## config.mk

```make
export PLATFORM = asap7
export DESIGN_NAME = neo_clkrst_gen
export DESIGN_NICKNAME = d
export VERILOG_FILES = /design/src/rtl/neo_clkrst_gen.sv
export SDC_FILE = /design/constraint.sdc
export NUM_CORES = 1
export LEC_CHECK = 0
export ABC_CLOCK_PERIOD_IN_PS = 280
export BUFFER_PORTS_ARGS = -buffer_cell BUFx2_ASAP7_75t_R
export CORE_UTILIZATION = 40
export CORNER = BC
export DETAILED_ROUTE_END_ITERATION = 10
export MAX_ROUTING_LAYER = M5
export PLACE_DENSITY = 0.65
export SLEW_MARGIN = 25
export SYNTH_ARGS = -nofsm -noshare
export SYNTH_HDL_FRONTEND = slang
export SYNTH_SLANG_ARGS = --single-unit
export TNS_END_PERCENT = 50
```

## constraint.sdc

```tcl
# times in ps, capacitances in fF
create_clock -name MCLK -period 280 [get_ports MCLK]
set_clock_uncertainty 15 [all_clocks]
set_input_delay 42 -clock MCLK [delete_from_list [all_inputs] [get_ports MCLK]]
set_output_delay 42 -clock MCLK [all_outputs]
set_load 1 [all_outputs]
```

## src/rtl/neo_clkrst_gen.sv

```systemverilog
`default_nettype none
// +--------------------------------------------------------------------------+
// | Module      : neo_clkrst_gen                                             |
// | Description : Reset sequencer and clock-enable generator on MCLK.        |
// |               Debounces the board reset button, stretches the system     |
// |               reset to a minimum width and produces NUM_CE phase-aligned |
// |               clock-enable pulses with runtime divisors.                 |
// | Optional    : define WATCHDOG_EN to add the watchdog (WD_KICK/WD_FIRED). |
// | Ports       : MCLK        system clock                                   |
// |               RESET       synchronous active-high reset                  |
// |               nRESET_BTN  raw board button, asynchronous, active-low     |
// |               DIV_CFG     channel i divisor at [i*DIV_WIDTH +: DIV_WIDTH]|
// |               CE_OUT      one-cycle clock-enable pulses                  |
// |               nRESET_OUT  active-low reset to the core                   |
// |               RST_BUSY    high while the sequencer is not in RUN         |
// |               WD_KICK     watchdog kick pulse      (WATCHDOG_EN only)    |
// |               WD_FIRED    sticky watchdog flag     (WATCHDOG_EN only)    |
// | Revision    : 1.0  initial release                                       |
// +--------------------------------------------------------------------------+
module neo_clkrst_gen #(
  parameter int NUM_CE          = 4,
  parameter int DIV_WIDTH       = 8,
  parameter int DEBOUNCE_CYCLES = 1024,
  parameter int RST_HOLD_CYCLES = 16
`ifdef WATCHDOG_EN
  ,
  parameter int WD_CYCLES       = 65536
`endif
) (
  input  logic                        MCLK,
  input  logic                        RESET,
  input  logic                        nRESET_BTN,
  input  logic [NUM_CE*DIV_WIDTH-1:0] DIV_CFG,
  output logic [NUM_CE-1:0]           CE_OUT,
  output logic                        nRESET_OUT,
  output logic                        RST_BUSY
`ifdef WATCHDOG_EN
  ,
  input  logic                        WD_KICK,
  output logic                        WD_FIRED
`endif
);

  localparam int c_HOLD_W = (RST_HOLD_CYCLES > 1) ? $clog2(RST_HOLD_CYCLES) : 1;
  localparam int c_DEB_W  = (DEBOUNCE_CYCLES > 1) ? $clog2(DEBOUNCE_CYCLES) : 1;
  localparam logic [c_HOLD_W-1:0] c_HOLD_LAST = c_HOLD_W'(RST_HOLD_CYCLES - 1);
  localparam logic [c_DEB_W-1:0]  c_DEB_LAST  = c_DEB_W'(DEBOUNCE_CYCLES - 1);

  localparam logic [0:0] c_ST_ASSERT = 1'b0;
  localparam logic [0:0] c_ST_RUN    = 1'b1;

  logic [0:0]          r_state;
  logic                r_btn_meta;
  logic                r_btn_s;
  logic [c_HOLD_W-1:0] r_hold_cnt;
  logic [c_DEB_W-1:0]  r_deb_cnt;
  logic                r_nreset_out;
  logic                r_rst_busy;
  logic                w_deb_expire;
  logic                w_to_assert;

  // Only a full run of consecutive low samples ends in a reset request.
  assign w_deb_expire = (r_state == c_ST_RUN) && !r_btn_s && (r_deb_cnt == c_DEB_LAST);

`ifdef WATCHDOG_EN
  localparam int c_WD_W = (WD_CYCLES > 1) ? $clog2(WD_CYCLES) : 1;
  localparam logic [c_WD_W-1:0] c_WD_LAST = c_WD_W'(WD_CYCLES - 1);

  logic [c_WD_W-1:0] r_wd_cnt;
  logic              r_wd_fired;
  logic              w_wd_expire;

  // A kick in the terminal cycle wins over expiry.
  assign w_wd_expire = (r_state == c_ST_RUN) && !WD_KICK && (r_wd_cnt == c_WD_LAST);
  // Debounce and watchdog collapse into one ASSERT entry.
  assign w_to_assert = w_deb_expire | w_wd_expire;

  always_ff @(posedge MCLK) begin
    if (RESET) begin
      r_wd_cnt   <= '0;
      r_wd_fired <= 1'b0;
    end else if (r_state != c_ST_RUN) begin
      r_wd_cnt   <= '0;
    end else if (WD_KICK) begin
      r_wd_cnt   <= '0;
      r_wd_fired <= 1'b0;
    end else if (w_wd_expire) begin
      r_wd_cnt   <= '0;
      r_wd_fired <= 1'b1;
    end else begin
      r_wd_cnt   <= r_wd_cnt + 1'b1;
    end
  end

  assign WD_FIRED = r_wd_fired;
`else
  assign w_to_assert = w_deb_expire;
`endif

  // Sequencer: outputs are registered alongside the state so they change on
  // the same edge as the state transition.
  always_ff @(posedge MCLK) begin
    if (RESET) begin
      r_btn_meta   <= 1'b1;
      r_btn_s      <= 1'b1;
      r_state      <= c_ST_ASSERT;
      r_hold_cnt   <= '0;
      r_deb_cnt    <= '0;
      r_nreset_out <= 1'b0;
      r_rst_busy   <= 1'b1;
    end else begin
      r_btn_meta <= nRESET_BTN;
      r_btn_s    <= r_btn_meta;
      case (r_state)
        c_ST_ASSERT: begin
          r_deb_cnt <= '0;
          // A held button keeps the hold count at zero, extending the reset.
          if (!r_btn_s) begin
            r_hold_cnt <= '0;
          end else if (r_hold_cnt == c_HOLD_LAST) begin
            r_hold_cnt   <= '0;
            r_state      <= c_ST_RUN;
            r_nreset_out <= 1'b1;
            r_rst_busy   <= 1'b0;
          end else begin
            r_hold_cnt <= r_hold_cnt + 1'b1;
          end
        end
        default: begin
          r_hold_cnt <= '0;
          if (r_btn_s) begin
            r_deb_cnt <= '0;
          end else begin
            r_deb_cnt <= r_deb_cnt + 1'b1;
          end
          if (w_to_assert) begin
            r_deb_cnt    <= '0;
            r_state      <= c_ST_ASSERT;
            r_nreset_out <= 1'b0;
            r_rst_busy   <= 1'b1;
          end
        end
      endcase
    end
  end

  assign nRESET_OUT = r_nreset_out;
  assign RST_BUSY   = r_rst_busy;

  // Clock-enable channels. Counters are cleared only by RESET, never by the
  // sequencer, so channels with related divisors keep a common phase.
  for (genvar gi = 0; gi < NUM_CE; gi++) begin : g_ce
    logic [DIV_WIDTH-1:0] w_div;
    logic [DIV_WIDTH-1:0] w_lim;
    logic [DIV_WIDTH-1:0] r_cnt;
    logic                 r_ce;

    assign w_div = DIV_CFG[gi*DIV_WIDTH +: DIV_WIDTH];
    // A zero divisor behaves as one.
    assign w_lim = (w_div == '0) ? '0 : (w_div - 1'b1);

    // ">=" lets a lowered divisor wrap immediately instead of overrunning.
    always_ff @(posedge MCLK) begin
      if (RESET) begin
        r_cnt <= '0;
        r_ce  <= 1'b0;
      end else if (r_cnt >= w_lim) begin
        r_cnt <= '0;
        r_ce  <= 1'b1;
      end else begin
        r_cnt <= r_cnt + 1'b1;
        r_ce  <= 1'b0;
      end
    end

    assign CE_OUT[gi] = r_ce;
  end

endmodule
`default_nettype wire

```

==> results of run 1 <==
-- layout make-up --
cell class                 instances  area, um^2  area share [%]
inverter                          28        1.22            2.22
timing repair buffer              47        3.50            6.34
clock buffer                       6       0.583            1.06
clock inverter                     2       0.394           0.713
multi-input combinational        292        31.1            56.3
sequential                        55        16.0            29.1
tap                               82        2.39            4.33
-- metal layers --
metal | part of all wire (%) | vias to the layer above | GRT usage (%)
M7 | 0 | - | -
M6 | 0 | 0 | -
M5 | 2.4 | 0 | 1.27
M4 | 3.8 | 25 | 1.22
M3 | 49 | 95 | 10.9
M2 | 44 | 1825 | 12.6
M1 | - | 1477 | -
-- repair_timing --
action	4_1_cts	5_1_grt
hold buffers	2	0
endpoints found under the setup margin	0	0
gates resized for setup	0	0
hold endpoints to repair	5	0
setup buffers	0	0
-- power by group --
group	switching, uW	leakage [uW]	internal (uW)
Clock	98.0	0.000567	53.4
Combinational	42.6	0.0257	59.0
Sequential	10.6	0.00891	304
Total	151	0.0352	416
-- state kept, by name, summed over array words and instances, names as in the netlist --
signal      count
g_ce.r_cnt     32
r_deb_cnt      10
g_ce.r_ce       4
r_hold_cnt      4
RST_BUSY        1
nRESET_OUT      1
r_btn_meta      1
r_btn_s         1
r_state         1
-- cells in the final DEF (no fill, tap or decap) --
| cell type | n |
|---|---|
| AOI21x1 | 4 |
| NAND2x1 | 16 |
| OR3x1 | 35 |
| OA31x2 | 1 |
| AND2x2 | 14 |
| INVx1 | 28 |
| INVx3 | 1 |
| DFFHQNx1 | 55 |
| OR4x2 | 1 |
| AO32x1 | 4 |
| XOR2x2 | 20 |
| OR2x2 | 18 |
| BUFx3 | 5 |
| BUFx4 | 5 |
| OR4x1 | 10 |
| CKINVDCx5p33 | 1 |
| AND4x2 | 5 |
| OA21x2 | 25 |
| AOI221x1 | 1 |
| OR2x4 | 1 |
| AND3x1 | 38 |
| AOI211x1 | 1 |
| AND5x1 | 5 |
| AO21x1 | 22 |
| OA22x2 | 3 |
| MAJx2 | 2 |
| XNOR2x2 | 11 |
| NOR3x1 | 1 |
| OAI21x1 | 16 |
| AO221x1 | 1 |
| AO22x1 | 3 |
| AO31x2 | 2 |
| OR5x1 | 4 |
| OA221x2 | 1 |
| OA211x2 | 4 |
| BUFx2 | 43 |
| NOR2x1 | 12 |
| AND4x1 | 11 |
-- final timing paths --
kind / start / to / cells past startpoint
max: r_deb_cnt[1] / nRESET_OUT / 7
min: nRESET_BTN / r_btn_meta / 3
max reg2reg: r_deb_cnt[1] / nRESET_OUT / 7
min reg2reg: r_btn_meta / r_btn_s / 1
-- logic make-up after synthesis --
logic type / after synthesis / synth area share, %
XOR/XNOR: 31 / 9.90
adder cells (fa/ha/maj): 2 / 0.522
AND/OR/NAND/NOR: 171 / 31.5
AO/OA/AOI/OAI: 88 / 19.9
flip-flops: 55 / 31.9
buffers and inverters: 53 / 6.27
-- worst max-delay path, cell delays in order, from the launching register on --
cell,delay [ps]
DFFHQNx1,46
OR3x1,31
OR3x1,32
OR3x1,31
OR3x1,31
OR4x1,28
AND2x2,17
AO32x1,22
-- through the flow --
stage / instances / instance area [um^2] / power (uW) / util (%)
finish: 512 / 55.2 / 567 / 44.6
global route: 512 / 55.2 / 582 / 44.6
CTS: 512 / 55.2 / 570 / 44.6
detailed placement: 502 / 54.1 / 427 / 43.7
global placement: 502 / 54.1 / 426 / 43.7
floorplan: 400 / 50.2 / 405 / -
==> metrics.md, run 1 <==
| Metric | Value |
|---|---|
| Outcome | finished clean |
| Core area | roughly 120 um^2 |
| Peak Freq | 3930 MHz |
| Clk sinks | 55 |
| DR WL/cell | approximately 1.5 um |
| DR iter-0 viols | 97 |
| Hold Path Class | primary input to register |
| Cells after synthesis | 400 |
| Critical Setup Path Class | register to register |
| M3 WL | between 300 and 400 um |
| Remaining Overflow, GRT | 0 |
| Htree depth | 2 |
| Post-route antenna net violation count | 0 |
| Drt pass-1 iters | 4 |
| Die height | roughly 13 um |
| Largest net degree at the start of global routing | 37 |
| Synth Register Bits | 55 |
| DPL Wire Length | approximately 580 um |
| Via density | about 6.7 |
| Commonest register cell after synthesis | DFFHQNx1 |
| Hold slack | 6.84 ps |
| Skew-Pair Late Insertion Delay | approximately 45 ps |
| Max VDD drop | around 3400 uV |
| M2 wire length | between 300 and 400 um |
| Synth area leader | DFFHQNx1 |
| Tmin final | approximately 250 ps |
| Share of cells above drive strength 1 | ~38% |
| Chip width | about 13 um |
| Total Nets Final | approximately 460 |
| Worst-Margin Slew | 73.3 ps |
| Seq/Total Area, Yosys | 31.9% |
| Vias in the first global route | 3323 |
| Root buffer cell | BUFx4 |
| Top-area cell type share of the netlist area | around a third |
| CP Capture Type | register |
| Most common library cells after synthesis | 55 x DFFHQNx1, 38 x AND3x1, 35 x OR3x1 |
| Most frequent cell after synthesis | DFFHQNx1 |
| DR vias | between 3000 and 4000 |
| Critical path fanouts, max | 4 |
| Total I/O pin count | a little over 40 |
| Worst EP arrival | roughly 280 ps |
| Post-synth ARST share | 0% |
| First-pass GRT wire length | ~1300 um |
| Cell Pwr Density | between 10000 and 15000 nW/um^2 |
| Clock buffer depth | 2 |
| Cts bufs inserted | 5 |
| Synth cell types | 36 |
| DP Worst Slack | roughly 1.8 ps |
| N_diodes | 0 |
| Syn Nets | 435 |
| Ranking of synthesized cells by area | DFFHQNx1 32%, AND3x1 6.6%, XOR2x2 6.4%, OR3x1 6.1%, OA21x2 5.1% |
| Required time worst endpoint | just over 300 ps |
| Total leakage power | approximately 0.035 uW |
| Syn avg cell area | ~0.13 um^2 |
| Drt total wl | ~760 um |
| Setup crit start kind | register |
| Max Cap Violations | 0 |
| Synth Warn # | 1 |
| Initial core utilization | approximately two fifths |
| Flop-to-flop setup slack | approximately 25 ps |
| Synth Cell Area | roughly 50 um^2 |
| Die area | roughly 170 um^2 |
| Final WS setup | ~25 ps |
| Layout area overhead | 9.84% |
| Final Wtd Congestion | about 0.54 |
| I/O Buffers | 40 |
| Final setup violation count | 0 |
| Final period util | roughly nine tenths |
| DRC violations left | 0 |
| Fin. max-slew vios | 0 |
| Routed wl M4 | approximately 29 um |
| Overall Global Routing Usage | 6.98% |
| Fillers | about 630 |
| RSZ-0062 raised after global routing | no |
| Worst relative slew slack | a little under 80% |
| Rows | 41 |
| Final hold violations | 0 |
| CTS tree | done |
| Setup TNS | 0 ps |
| Worst-path clk slew | ~22 ps |
(Power assumes the default switching activity.)
==> inputs of run 2 (changes only) <==
- CORE_UTILIZATION: 40 -> 50
- PLACE_DENSITY: 0.65 -> 0.76
- SETUP_SLACK_MARGIN: not set -> 40.0
==> metrics.md, run 2 (same netlist as run 1, synthesis figures left out) <==
| Metric | Value |
|---|---|
| Outcome | finished clean |
| Layout area overhead | 10.1% |
| Worst EP arrival | 263 ps |
| Root buffer cell | BUFx2 |
| Total Nets Final | 472 |
| Cts bufs inserted | 5 |
| N_diodes | 0 |
| Final setup violation count | 0 |
| Commonest non-fill, non-tap cell in the layout | DFFHQNx1 |
| Die area | 145 um^2 |
| Hold slack | a little under 7 ps |
| First-pass GRT wire length | around 1300 um |
| I/O Buffers | 40 |
| Rows | 36 |
| Worst relative slew slack | 79.4% |
| DR iter-0 viols | 94 |
| Drt pass-1 iters | 4 |
| Biggest regs | g_ce.r_cnt x32, r_deb_cnt x10 |
| Required time worst endpoint | between 300 and 400 ps |
| Commonest cells after routing, fill and taps aside | 54 x DFFHQNx1, 48 x BUFx2, 38 x AND3x1 |
| Critical Setup Path Class | register to register |
| Clk sinks | 55 |
| Post-route antenna net violation count | 0 |
| Max Cap Violations | 0 |
| DR vias | approximately 3500 |
| Initial core utilization | about half |
| RSZ-0062 raised after global routing | yes |
| Total leakage power | between 0.03 and 0.04 uW |
| DRC violations left | 0 |
| Max VDD drop | ~3500 uV |
| Critical path fanouts, max | 4 |
| CP Capture Type | register |
| Setup TNS | 0 ps |
| Clock buffer depth | 2 |
| Setup crit start kind | register |
| Cell area after layout | approximately 55 um^2 |
| Via density | 6.81 |
| Cell Pwr Density | roughly 10000 nW/um^2 |
| Fin. max-slew vios | 0 |
| DPL Wire Length | approximately 580 um |
| Number of flip-flops in the largest register | 32 |
| Fillers | slightly above 500 |
| Tmin final | 235 ps |
| Worst-Margin Slew | ~66 ps |
| Overall Global Routing Usage | 8.33% |
| Vias in the first global route | about 3300 |
| Largest net degree at the start of global routing | 37 |
| Hold Path Class | primary input to register |
| Total I/O pin count | 41 |
| Chip width | around 12 um |
| Final hold violations | 0 |
| Htree depth | 2 |
| Area after DPL | between 50 and 60 um^2 |
| Core area | a little under 100 um^2 |
| Skew-Pair Late Insertion Delay | about 42 ps |
| Peak Freq | 4250 MHz |
| Drt total wl | between 700 and 800 um |
| Largest Register | g_ce.r_cnt |
| Share of cells above drive strength 1 | between 30 and 40% |
| Final Wtd Congestion | roughly 0.55 |
| CTS tree | done |
| Remaining Overflow, GRT | 0 |
| DR WL/cell | about 1.5 um |
| Die height | between 10 and 15 um |
| Worst-path clk slew | around 34 ps |
| Final period util | a little over four fifths |
| Post-layout util | approximately 57% |
-- run 2: cell count changes in the layout (fill, tap and decap cells not counted), sizes merged --
cell	change
BUF	+10
CKINVDC	-1
INV	-1
-- run 2: what timing repair did --
action / 4_1_cts / 5_1_grt
setup buffers: 3 / 4
hold buffers: 2 / 0
pin swaps: 1 / 2
endpoints found under the setup margin: 3 / 12
hold endpoints to repair: 2 / 0
resized for setup: 1 / 1
-- run 2: cell type report --
type	count	area, um^2	share of cell area [%]
clock buffer	8	0.671	1.21
inverter	28	1.22	2.21
multi-input combinational	292	31.1	56.2
sequential	55	16.1	29.0
tap	72	2.10	3.80
timing repair buffer	55	4.20	7.59
-- run 2: worst max-delay path: stages, from the launching register on --
cell	delay (ps)
DFFHQNx1	43
OR3x1	27
OR3x2	30
OR3x1	29
OR3x1	25
OR4x1	26
AND2x2	17
AO32x1	22
-- run 2: per-stage QoR --
step	cells	total power, uW	setup WS (ps)
floorplan	400	405	29.1
global placement	493	427	8.36
detailed placement	493	428	5.33
CTS	506	554	40.2
global route	510	566	38.5
finish	510	552	44.6
-- run 2: final timing paths --
path / slack (ps) / depth (start not counted) / start / end
worst min-delay path: 7 / 3 / nRESET_BTN / r_btn_meta
worst max-delay path: 45 / 7 / r_deb_cnt[0] / nRESET_OUT
worst max register to register: 45 / 7 / r_deb_cnt[0] / nRESET_OUT
worst min register to register: 17 / 1 / r_btn_meta / r_btn_s
-- run 2: layer usage --
metal | vias up | global-route usage (%) | share of wire (%) | routed length (um)
M1 | 1493 | - | - | -
M7 | - | - | 0 | 0
M6 | 0 | - | 0 | 0
M4 | 28 | 1.49 | 4.4 | 33
M3 | 109 | 13.5 | 50 | 378
M5 | 0 | 1.26 | 2.5 | 19
M2 | 1842 | 14.6 | 43 | 321
-- run 2: where the power goes --
part | internal, uW | switching, uW
Combinational | 59.6 | 43.2
Sequential | 304 | 10.4
Clock | 46.1 | 88.9
